==> src/rtl/sparse_event_encoder.sv <==
// Dense-to-sparse event encoder: captures a one-hot-per-address event vector and
// streams the set indices in ascending order over a valid/ready address port.
module sparse_event_encoder #(
    parameter int SIZE   = 8,
    parameter int ADDR_W = $clog2(SIZE)
) (
    input  logic              clk,
    input  logic              reset,
    input  logic              enable,
    input  logic [SIZE-1:0]   events_in,
    input  logic              load,
    output logic              in_ready,
    output logic [ADDR_W-1:0] addr_out,
    output logic              addr_valid,
    input  logic              addr_ready,
    output logic              last,
    output logic              done,
    output logic [ADDR_W:0]   count
);

    typedef enum logic [1:0] {IDLE = 2'd0, EMIT = 2'd1, DONE = 2'd2} state_t;

    state_t            state_q, state_d;
    logic [SIZE-1:0]   pend_q, pend_d;
    logic [ADDR_W-1:0] cur_q, cur_d;
    logic [ADDR_W:0]   cnt_q, cnt_d;

    logic              accept, hs;
    logic [SIZE-1:0]   clr_bit, merged;

    function automatic logic [ADDR_W-1:0] lowest(input logic [SIZE-1:0] v);
        logic [ADDR_W-1:0] idx;
        idx = '0;
        for (int i = SIZE - 1; i >= 0; i--)
            if (v[i]) idx = ADDR_W'(i);
        return idx;
    endfunction

    assign in_ready   = enable & (state_q != DONE);
    assign addr_valid = enable & (state_q == EMIT);
    assign done       = enable & (state_q == DONE);
    assign last       = addr_valid & $onehot(pend_q);
    assign addr_out   = cur_q;
    assign count      = cnt_q;

    assign accept  = load & in_ready;
    assign hs      = addr_valid & addr_ready;
    // Clear the handshaked bit before OR-ing new events, so a reloaded
    // address equal to the one just sent is emitted again later.
    assign clr_bit = hs ? (SIZE'(1) << cur_q) : '0;
    assign merged  = (pend_q & ~clr_bit) | (accept ? events_in : '0);

    always_comb begin
        state_d = state_q;
        pend_d  = pend_q;
        cur_d   = cur_q;
        cnt_d   = cnt_q;
        if (enable) begin
            case (state_q)
                IDLE: begin
                    if (accept) begin
                        cnt_d = '0;
                        if (|events_in) begin
                            pend_d  = events_in;
                            cur_d   = lowest(events_in);
                            state_d = EMIT;
                        end else begin
                            state_d = DONE;
                        end
                    end
                end
                EMIT: begin
                    pend_d = merged;
                    // Address only advances on a handshake to keep addr_out stable under backpressure.
                    if (hs) begin
                        cnt_d = (cnt_q == '1) ? cnt_q : cnt_q + 1'b1;
                        cur_d = lowest(merged);
                        if (merged == '0) state_d = DONE;
                    end
                end
                DONE:    state_d = IDLE;
                default: state_d = IDLE;
            endcase
        end
    end

    always_ff @(posedge clk) begin
        if (reset) begin
            state_q <= IDLE;
            pend_q  <= '0;
            cur_q   <= '0;
            cnt_q   <= '0;
        end else begin
            state_q <= state_d;
            pend_q  <= pend_d;
            cur_q   <= cur_d;
            cnt_q   <= cnt_d;
        end
    end

endmodule
==> config.mk <==
export PLATFORM = ihp-sg13g2
export DESIGN_NAME = sparse_event_encoder
export DESIGN_NICKNAME = d
export VERILOG_FILES = /design/src/rtl/sparse_event_encoder.sv
export SDC_FILE = /design/constraint.sdc
export NUM_CORES = 1
export LEC_CHECK = 0
export BUFFER_PORTS_ARGS = -buffer_cell sg13g2_buf_2
export CAP_MARGIN = 20
export CORE_MARGIN = 25
export CORE_UTILIZATION = 40
export CTS_BUF_LIST = sg13g2_buf_16
export CTS_CLUSTER_SIZE = 4
export DETAILED_ROUTE_END_ITERATION = 16
export SLEW_MARGIN = 20
export SYNTH_ARGS = -nofsm -noshare
export SYNTH_HDL_FRONTEND = slang
export SYNTH_SLANG_ARGS = --single-unit
==> constraint.sdc <==
create_clock -name clk -period 1.8 [get_ports clk]
set_clock_uncertainty 0.15 [all_clocks]
set_input_delay 0.45 -clock clk [delete_from_list [all_inputs] [get_ports clk]]
set_output_delay 0.45 -clock clk [all_outputs]
set_load 0.02 [all_outputs]
==> metrics.yaml, run 1 <==
cap_viol_max_count: 0
netlist.area_leader.share: 0.3161
avgSynthCellArea_um2: 13.11
dp_hpwl_um: 5010
routed_via_density: 6.202
drv_fanout: 0
synthSimpleGateAreaFrac: 0.3320
use_metal2: 0.1300
final-hold-violation-count: 0
place_area_um2: 3063
drt_iter0_markers: 141
synth_top_cells_by_area: "dfrbpq_1, o21ai_1, a221oi_1"
switchingPower_mw: 0.3120
dr.pass1.iters: 4
initial_core_util: 0.4116
die_w_um: 131.2
synth-compound-area-share: 0.2486
n_antenna_cell: 0
numCtsBuffers: 5
yosys_register_bits: 17
io_buffer_count: 23
maxSlewHeadroom: 0.9002
ys_warn_count: 1
cts_sinks: 17
clockBufferDepth: 2
vias: 1687
syn_inst: 201
htree_levels: 2
seq_area_frac_synth: 0.3161
crit_slowest_cell: "a221oi_1"
cts.reportedPaths.clkPinSlew_ns: 0.02
synth_cell_types: 31
crit_buf_inv: 2
wl_um: 6218
n_tap_cell: 0
routabilityCongestion: 0.4965
fill_cells: 374
core_um2: 6401
muxShareOfSynthArea: 0.006888
top_usage_layer: "Metal2"
grt_util_metal4: 0.001321
final_util: 0.5187
multiInputGateArea_um2: 1591
critPathLaunchType: "input pin"
report.final.slew_viol_count: 0
p_clk_frac: 0.401
gr-total-overflow: 0
syn_area_um2: 2635
final_area_um2: 3320
worstPathArrival_ns: 1.58
grtUsagemetal3: 0.07508
worstHoldPathType: "flop to flop"
final.setup.tns_ns: 0
powerDensity_nw_per_um2: 414.9
dieArea_um2: 17200
ios: 24
ant_nets: 0
syn_to_final_growth_pct: 26.03
seq_area_um2: 832.8
critPathMaxFanout: 6
grt_pass1_vias: 1653
tightest_slew_ns: 0.2503
cts_root_buf: "buf_16"
leakage_nw: 211.7
power_mw: 1.377
sequentialPowerShare: 0.413
layout-drive-gt1-share: 0.1213
synthXorXnorAreaFrac: 0.01653
fin_nets: 284
instances_no_fill: 272
grtUsageTotal: 0.04997
place_ws_ns: -0.06573
criticalPathCategory: "input pin to flop"
std_cell_rows: 21
fin_crit_sh: 0.9514
slowest_delay_ns: 0.20
clk_latency_ns: 0.13
grt_max_degree: 9
dieHeight_um: 131.2
cts_tree: "done"
whs_ns: 0.1885
min_period_ns: 1.713
placedCellCount: 262
worstPathRequired_ns: 1.67
ctsHoldBuffers: 0
yosysTopAreaCell: "dfrbpq_1"
synth_comb_area_leader: "simple AND/OR/NAND/NOR gates"
status: "completed"
wl_per_cell_um: 22.86
pwr-share-comb: 0.186
dominantRegCellSynth: "dfrbpq_1"
final.setup.worst_slack_ns: 0.08749
cts_resized: 0
grt_pass1_wl_um: 9928
antenna_found_initial: 0
critPathTopFamily: "simple AND/OR/NAND/NOR gates"
drc: 0
cp-end-kind: "flop"
cp_cell_sequence: "buf_2 -> nor2b_2 -> nand3_1 -> a221oi_1 -> nand4_1 -> or3_1 -> buf_1 -> a21o_1"
fmax_mhz: 583.9
setup_viol: 0
peakVddDrop_uv: 4113
rsz0062_at_grt: "false"
netSwitchingFraction: 0.2265
power.internal_mw: 1.065
[cells by family after synthesis]
family                    after synthesis
xor gates and xnor gates                3
and+or+nand+nor                        98
buffers and inverters                  19
DFF                                    17
other                                   1
muxes                                   1
AOI/OAI and AO/OA                      62
[cells in the final DEF, fill, tap and decap left out, types with 7 or more instances in the layout]
cell      synthesis  routed
a21oi_1          19      19
a221oi_1         12      12
and2_1           14      14
buf_1             4      31
buf_2             2      24
dfrbpq_1         17      17
inv_1             9      12
nand2_1          23      23
nand2b_1         13      13
nand4_1           7       7
nor2_1           13      13
nor2b_1           8       8
o21ai_1          21      21
tiehi             1      17
[tightest hold or removal path, delay by kind of cell, from the launching register on]
kind               cells  cell delay [ns]
AOI/OAI and AO/OA      1             0.05
DFF                    1             0.20
and+or+nand+nor        1             0.05
[final timing paths]
| path | start | to | slack [ns] | cells after the start |
|---|---|---|---|---|
| min | pend_q[7] | pend_q[7] | 0.19 | 2 |
| max reg2reg | state_q[1] | state_q[0] | 0.11 | 7 |
| min reg2reg | pend_q[7] | pend_q[7] | 0.19 | 2 |
| max | enable | state_q[0] | 0.09 | 8 |
[registers in the layout, summed over array words and instances, names as in the netlist]
name and cells:
addr_out 3, count 4, pend_q 8, state_q 2
[timing repair]
item / CTS / global route
hold endpoints to repair: 0 / 0
setup buffers: 0 / 2
setup endpoints to repair: 0 / 1
[cell type report]
cell class / count / area share
Clock buffer: 5 / 0.06831
Clock inverter: 3 / 0.004918
Inverter: 9 / 0.01475
Multi-Input combinational cell: 164 / 0.4792
Sequential cell: 17 / 0.2508
Tie cell: 17 / 0.03716
Timing Repair Buffer: 57 / 0.1448
[synthesized netlist by cell type (all sizes together), types with 4 or more instances]
| library cell | instances |
|---|---|
| and2 | 14 |
| buf | 10 |
| a21oi | 19 |
| nand4 | 7 |
| nor2b | 9 |
| dfrbpq | 17 |
| nor4 | 4 |
| nand3 | 5 |
| o21ai | 21 |
| a22oi | 5 |
| inv | 9 |
| nor2 | 13 |
| nand2 | 23 |
| a21o | 5 |
| nand2b | 14 |
| a221oi | 12 |
[per-layer routing]
metal   routed length (µm)  vias up
Metal1                   -      857
Metal2                3257      762
Metal3                2535       68
Metal4                 425        0
Metal5                   0        -
[power groups by stage]
stage | clock (mW) | combinational, mW | sequential (mW)
CTS | 0.561 | 0.252 | 0.569
floorplan | 0 | 0.174 | 0.567
global placement | 0 | 0.248 | 0.571
global route | 0.581 | 0.286 | 0.572
finish | 0.552 | 0.257 | 0.569
detailed placement | 0 | 0.250 | 0.571
Note: power is estimated with default switching activity, not from simulation.
==> inputs of run 2 (changes only) <==
- PLACE_DENSITY_LB_ADDON: default -> 0.12
- clock period: 1.8 -> 1.5 ns (I/O delays scaled with it)
==> run 2 against run 1 <==
Against the previous run: the run now ends with setup timing unresolved; clock power increased by 19%; worst setup slack worse by 0.18 ns; non-clock buffer count grew 28; clock-buffer cell count stayed put; final area rose by 12%; routed wire length is 9.1% higher; first-iteration DRC count up 18%; register-to-register slack got worse by 0.14 ns; core utilization up 6.2 points; hold slack worse by 0.012 ns; sequential cell count unchanged; final cell count up 10%.
==> metrics.yaml, run 2 (synthesized netlist as in run 1, its figures left out) <==
grt_pass1_wl_um: 10740
min_period_ns: 1.596
switchingPower_mw: 0.3931
wl_um: 6784
placedCellCount: 284
routabilityCongestion: 0.4905
vias: 1766
htree_levels: 2
io_buffer_count: 23
cts_tree: "done"
whs_ns: 0.1762
ios: 24
leakage_nw: 186.5
largest_register_ffs: 8
clockBufferDepth: 2
grt_pass1_vias: 1725
critPathLaunchType: "input pin"
critPathMaxFanout: 2
wl_per_cell_um: 22.61
report.final.slew_viol_count: 0
powerDensity_nw_per_um2: 461.7
mostFrequentLayoutCell: "buf_1"
die_w_um: 131.2
ctsHoldBuffers: 0
fmax_mhz: 626.5
instances_no_fill: 300
gr-total-overflow: 0
wl_metal2_um: 3544
max_flop_register: "pend_q"
routed_via_density: 5.887
wl_metal3_um: 2683
dr.pass1.iters: 4
netSwitchingFraction: 0.2289
cts.reportedPaths.clkPinSlew_ns: 0.02
numCtsBuffers: 5
fin_nets: 312
final_util: 0.5811
p_clk_frac: 0.384
wl_metal4_um: 556
std_cell_rows: 21
tightest_slew_ns: 0.2149
worstPathArrival_ns: 1.44
maxSlewHeadroom: 0.9143
sequentialPowerShare: 0.395
layout-drive-gt1-share: 0.2100
dieArea_um2: 17200
peakVddDrop_uv: 4481
drt_iter0_markers: 166
layout_common_cells: "buf_1, buf_2, o21ai_1"
rsz0062_at_grt: "true"
pwr-share-comb: 0.222
status: "complete, but fails checks"
initial_core_util: 0.4116
cts_root_buf: "buf_16"
drv_fanout: 0
violations: "setup timing"
place_ws_ns: -0.2432
dp_hpwl_um: 5412
worstPathRequired_ns: 1.34
n_antenna_cell: 0
criticalPathCategory: "input pin to flop"
final-hold-violation-count: 0
ant_nets: 0
clk_latency_ns: 0.13
cap_viol_max_count: 0
cts_sinks: 17
n_tap_cell: 0
cp-end-kind: "flop"
syn_to_final_growth_pct: 41.18
grtUsageTotal: 0.05499
antenna_found_initial: 0
drc: 0
power_mw: 1.717
core_um2: 6401
final.setup.worst_slack_ns: -0.09615
grt_max_degree: 9
worstHoldPathType: "flop to flop"
power.internal_mw: 1.324
setup_viol: 7
fin_crit_sh: 1.064
dieHeight_um: 131.2
run 2: cell count changes in the layout (fill, tap and decap cells not counted), moves of 2 or more:
cell	delta
buf_2	+8
dfrbpq_2	+2
a21oi_2	+3
and2_1	-2
nand2_1	-5
nor4_2	+3
and2_2	+2
dfrbpq_1	-2
buf_8	+4
nor4_1	-3
buf_1	+15
nand2_2	+5
a21oi_1	-3
run 2: stage by stage:
step / TNS, ns / cell area (µm²)
5_1_grt: -0.9718 / 3720
4_1_cts: -0.2754 / 3632
3_5_place_dp: -1.681 / 3250
2_1_floorplan: -0.1641 / 2780
6_report: -0.4560 / 3720
3_3_place_gp: -1.802 / 3250
run 2: critical path, stage by stage:
cell and delay (ns):
buf_16 0.05, nor2b_2 0.11, buf_1 0.09, buf_1 0.09, nand4_1 0.15, a221oi_1 0.20, and2_1 0.14, nand4_1 0.09
a221oi_1 0.14
run 2: final cells by class:
type	instances	area, µm²
fillers	382	2682
multi-input cells	164	1666
flip-flops and latches	17	836.4
repair buffers	85	802.0
clock buffers	5	226.8
tie cells	17	123.4
inverters	9	48.99
clock inverters	3	16.33
run 2: worst paths after layout:
path	cells past startpoint	end	slack [ns]	start
max reg2reg	6	state_q[1]	-0.03	state_q[1]
min reg2reg	2	pend_q[7]	0.18	pend_q[7]
min	2	pend_q[7]	0.18	pend_q[7]
max	9	addr_out[2]	-0.1	enable
run 2: metal layers:
layer   part of all wire  track usage
Metal2              0.52       0.1490
Metal4             0.082     0.002114
Metal3              0.40      0.07752
Metal5                 0            0
run 2: power by group through the flow:
stage	Sequential, mW	Clock [mW]	Combinational, mW
2_1_floorplan	0.680	0	0.210
3_3_place_gp	0.680	0	0.332
3_5_place_dp	0.680	0	0.329
4_1_cts	0.676	0.672	0.358
5_1_grt	0.681	0.689	0.421
6_report	0.678	0.659	0.381
run 2: timing repair:
action / 4_1_cts / 5_1_grt
endpoints found under the setup margin: 6 / 14
resized for setup: 14 / 17
cloned: 0 / 0
pin swaps: 8 / 14
setup buffers: 8 / 4
==> inputs of run 3 (changes only) <==
- BUFFER_PORTS_ARGS: -buffer_cell sg13g2_buf_2 -> -buffer_cell sg13g2_buf_4
- PLACE_DENSITY: default -> 0.65
- PLACE_DENSITY_LB_ADDON: 0.12 -> default
==> run 3 against run 2 <==
Against the previous run: final area rose by 2.4%; maximum frequency up 1.5%; combinational power down 2%; critical endpoint is now state_q[1]; sequential cell count did not move; register-to-register slack barely moved; clock power increased by 1%; the run still ends with setup timing unresolved; hold slack improved by 0.014 ns; final cell count is 0.67% lower; clock-buffer cell count unchanged; via count increased by 0.28%; core utilization is 1.4 points higher.
==> metrics.yaml, run 3 (synthesized netlist as in run 1, its figures left out) <==
status: "complete, but fails checks"
violations: "setup timing"
layout-drive-gt1-share: 0.2013
peakVddDrop_uv: 9216
ant_nets: 0
setup_viol: 4
startpoint: "addr_ready"
whs_path_depth: 2
vias: 1771
wl_metal2_um: 3420
max_flop_register: "pend_q"
worstHoldPathType: "flop to flop"
critPathLaunchType: "input pin"
routed_via_density: 5.943
leakage_nw: 188.9
cp-end-kind: "flop"
cts_tree: "done"
ios: 24
p_clk_frac: 0.388
dieArea_um2: 17200
gr-total-overflow: 0
antenna_found_initial: 0
grt_pass1_wl_um: 10430
cap_viol_max_count: 0
n_tap_cell: 0
clockBufferDepth: 2
final.setup.tns_ns: -0.1525
wl_per_cell_um: 22.40
io_buffer_count: 23
final.setup.worst_slack_ns: -0.07231
numCtsBuffers: 5
switchingPower_mw: 0.3972
fin_nets: 310
drv_fanout: 0
drc: 0
wl_um: 6675
min_period_ns: 1.572
hp-start: "count[3]"
reg2reg_depth: 7
powerDensity_nw_per_um2: 452.2
fmax_mhz: 636.0
instances_no_fill: 298
core_um2: 6401
drt_iter0_markers: 124
final_util: 0.5950
power.internal_mw: 1.325
worstPathArrival_ns: 1.42
tightest_slew_ns: 0.1970
hold_path_end: "count[3]"
wl_metal3_um: 2820
rsz0062_at_grt: "true"
netSwitchingFraction: 0.2306
routabilityCongestion: 0.4944
dr.pass1.iters: 4
dieHeight_um: 131.2
fin_crit_sh: 1.048
mostFrequentLayoutCell: "buf_1"
critPathMaxFanout: 3
report.final.slew_viol_count: 0
n_antenna_cell: 0
layout_common_cells: "buf_1, o21ai_1, buf_4"
initial_core_util: 0.4116
worstPathRequired_ns: 1.35
r2r_start: "state_q[0]"
placedCellCount: 284
cts.reportedPaths.clkPinSlew_ns: 0.02
die_w_um: 131.2
rrSetupSlack_ns: -0.02
seq_area_um2: 840.1
pwr-share-comb: 0.218
htree_levels: 2
final-hold-violation-count: 0
clk_latency_ns: 0.14
cts_root_buf: "buf_16"
maxSlewHeadroom: 0.9214
sequentialPowerShare: 0.395
cts_sinks: 17
maxUsedRoutingLayer: "Metal4"
ctsHoldBuffers: 0
syn_to_final_growth_pct: 44.56
multiInputGateArea_um2: 1667
grt_max_degree: 9
std_cell_rows: 21
largest_register_ffs: 8
criticalPathCategory: "input pin to flop"
dp_hpwl_um: 5108
fill_cells: 352
whs_ns: 0.1902
grtUsageTotal: 0.05245
grt_pass1_vias: 1732
wl_metal4_um: 434
r2r_end: "state_q[1]"
-- run 3: changes by cell type in the layout (fill, tap and decap cells not counted), moves of 2 or more --
cell,change
a21oi_1,-2
a21oi_2,+2
buf_1,+4
buf_16,+2
buf_2,-23
buf_4,+20
buf_8,-5
dfrbpq_1,-2
dfrbpq_2,+2
-- run 3: worst max path at each step --
stage | depth (start not counted) | slack, ns | endpoint
floorplan | 6 | -0.09 | state_q[1]
finish | 8 | -0.07 | state_q[1]
global route | 8 | -0.13 | state_q[1]
global placement | 7 | -0.17 | state_q[1]
CTS | 7 | -0.04 | state_q[1]
detailed placement | 7 | -0.21 | state_q[1]
-- run 3: worst max-delay path, cell delays in order --
cell and delay [ns]:
buf_16 0.05, and2_2 0.10, buf_2 0.09, nand3_1 0.12
a221oi_1 0.21, nand4_1 0.16, or3_1 0.19, a221oi_1 0.12
-- run 3: per-stage QoR --
stage / area [µm²] / total power, mW / worst slack [ns]
6_report: 3808 / 1.722 / -0.07231
5_1_grt: 3808 / 1.789 / -0.1257
4_1_cts: 3696 / 1.699 / -0.04329
3_5_place_dp: 3355 / 1.010 / -0.2111
3_3_place_gp: 3355 / 1.009 / -0.1717
2_1_floorplan: 2780 / 0.8901 / -0.09410
-- run 3: power groups by stage --
stage	logic, mW	clock network (mW)	registers (mW)
finish	0.375	0.668	0.680
detailed placement	0.329	0	0.681
global route	0.410	0.696	0.683
global placement	0.328	0	0.681
CTS	0.348	0.675	0.677
floorplan	0.210	0	0.680
-- run 3: repair_timing --
action / in CTS / in global routing
resized for setup: 9 / 20
setup buffers: 3 / 4
endpoints found under the setup margin: 4 / 14
hold endpoints to repair: 0 / 0
pin swaps: 5 / 18
-- run 3: area by class of cell --
cell class                 instances  share of cell area
multi-input combinational        164              0.4378
clock buffer                       5             0.05955
timing repair buffer              83              0.2325
sequential                        17              0.2206
tie                               17             0.03240
clock inverter                     3            0.004288
inverter                           9             0.01286
-- run 3: per-layer routing --
metal / track usage / vias to the layer above
Metal1: - / 906
Metal2: 0.1347 / 787
Metal3: 0.07996 / 78
Metal4: 0.001585 / 0
Metal5: 0 / -
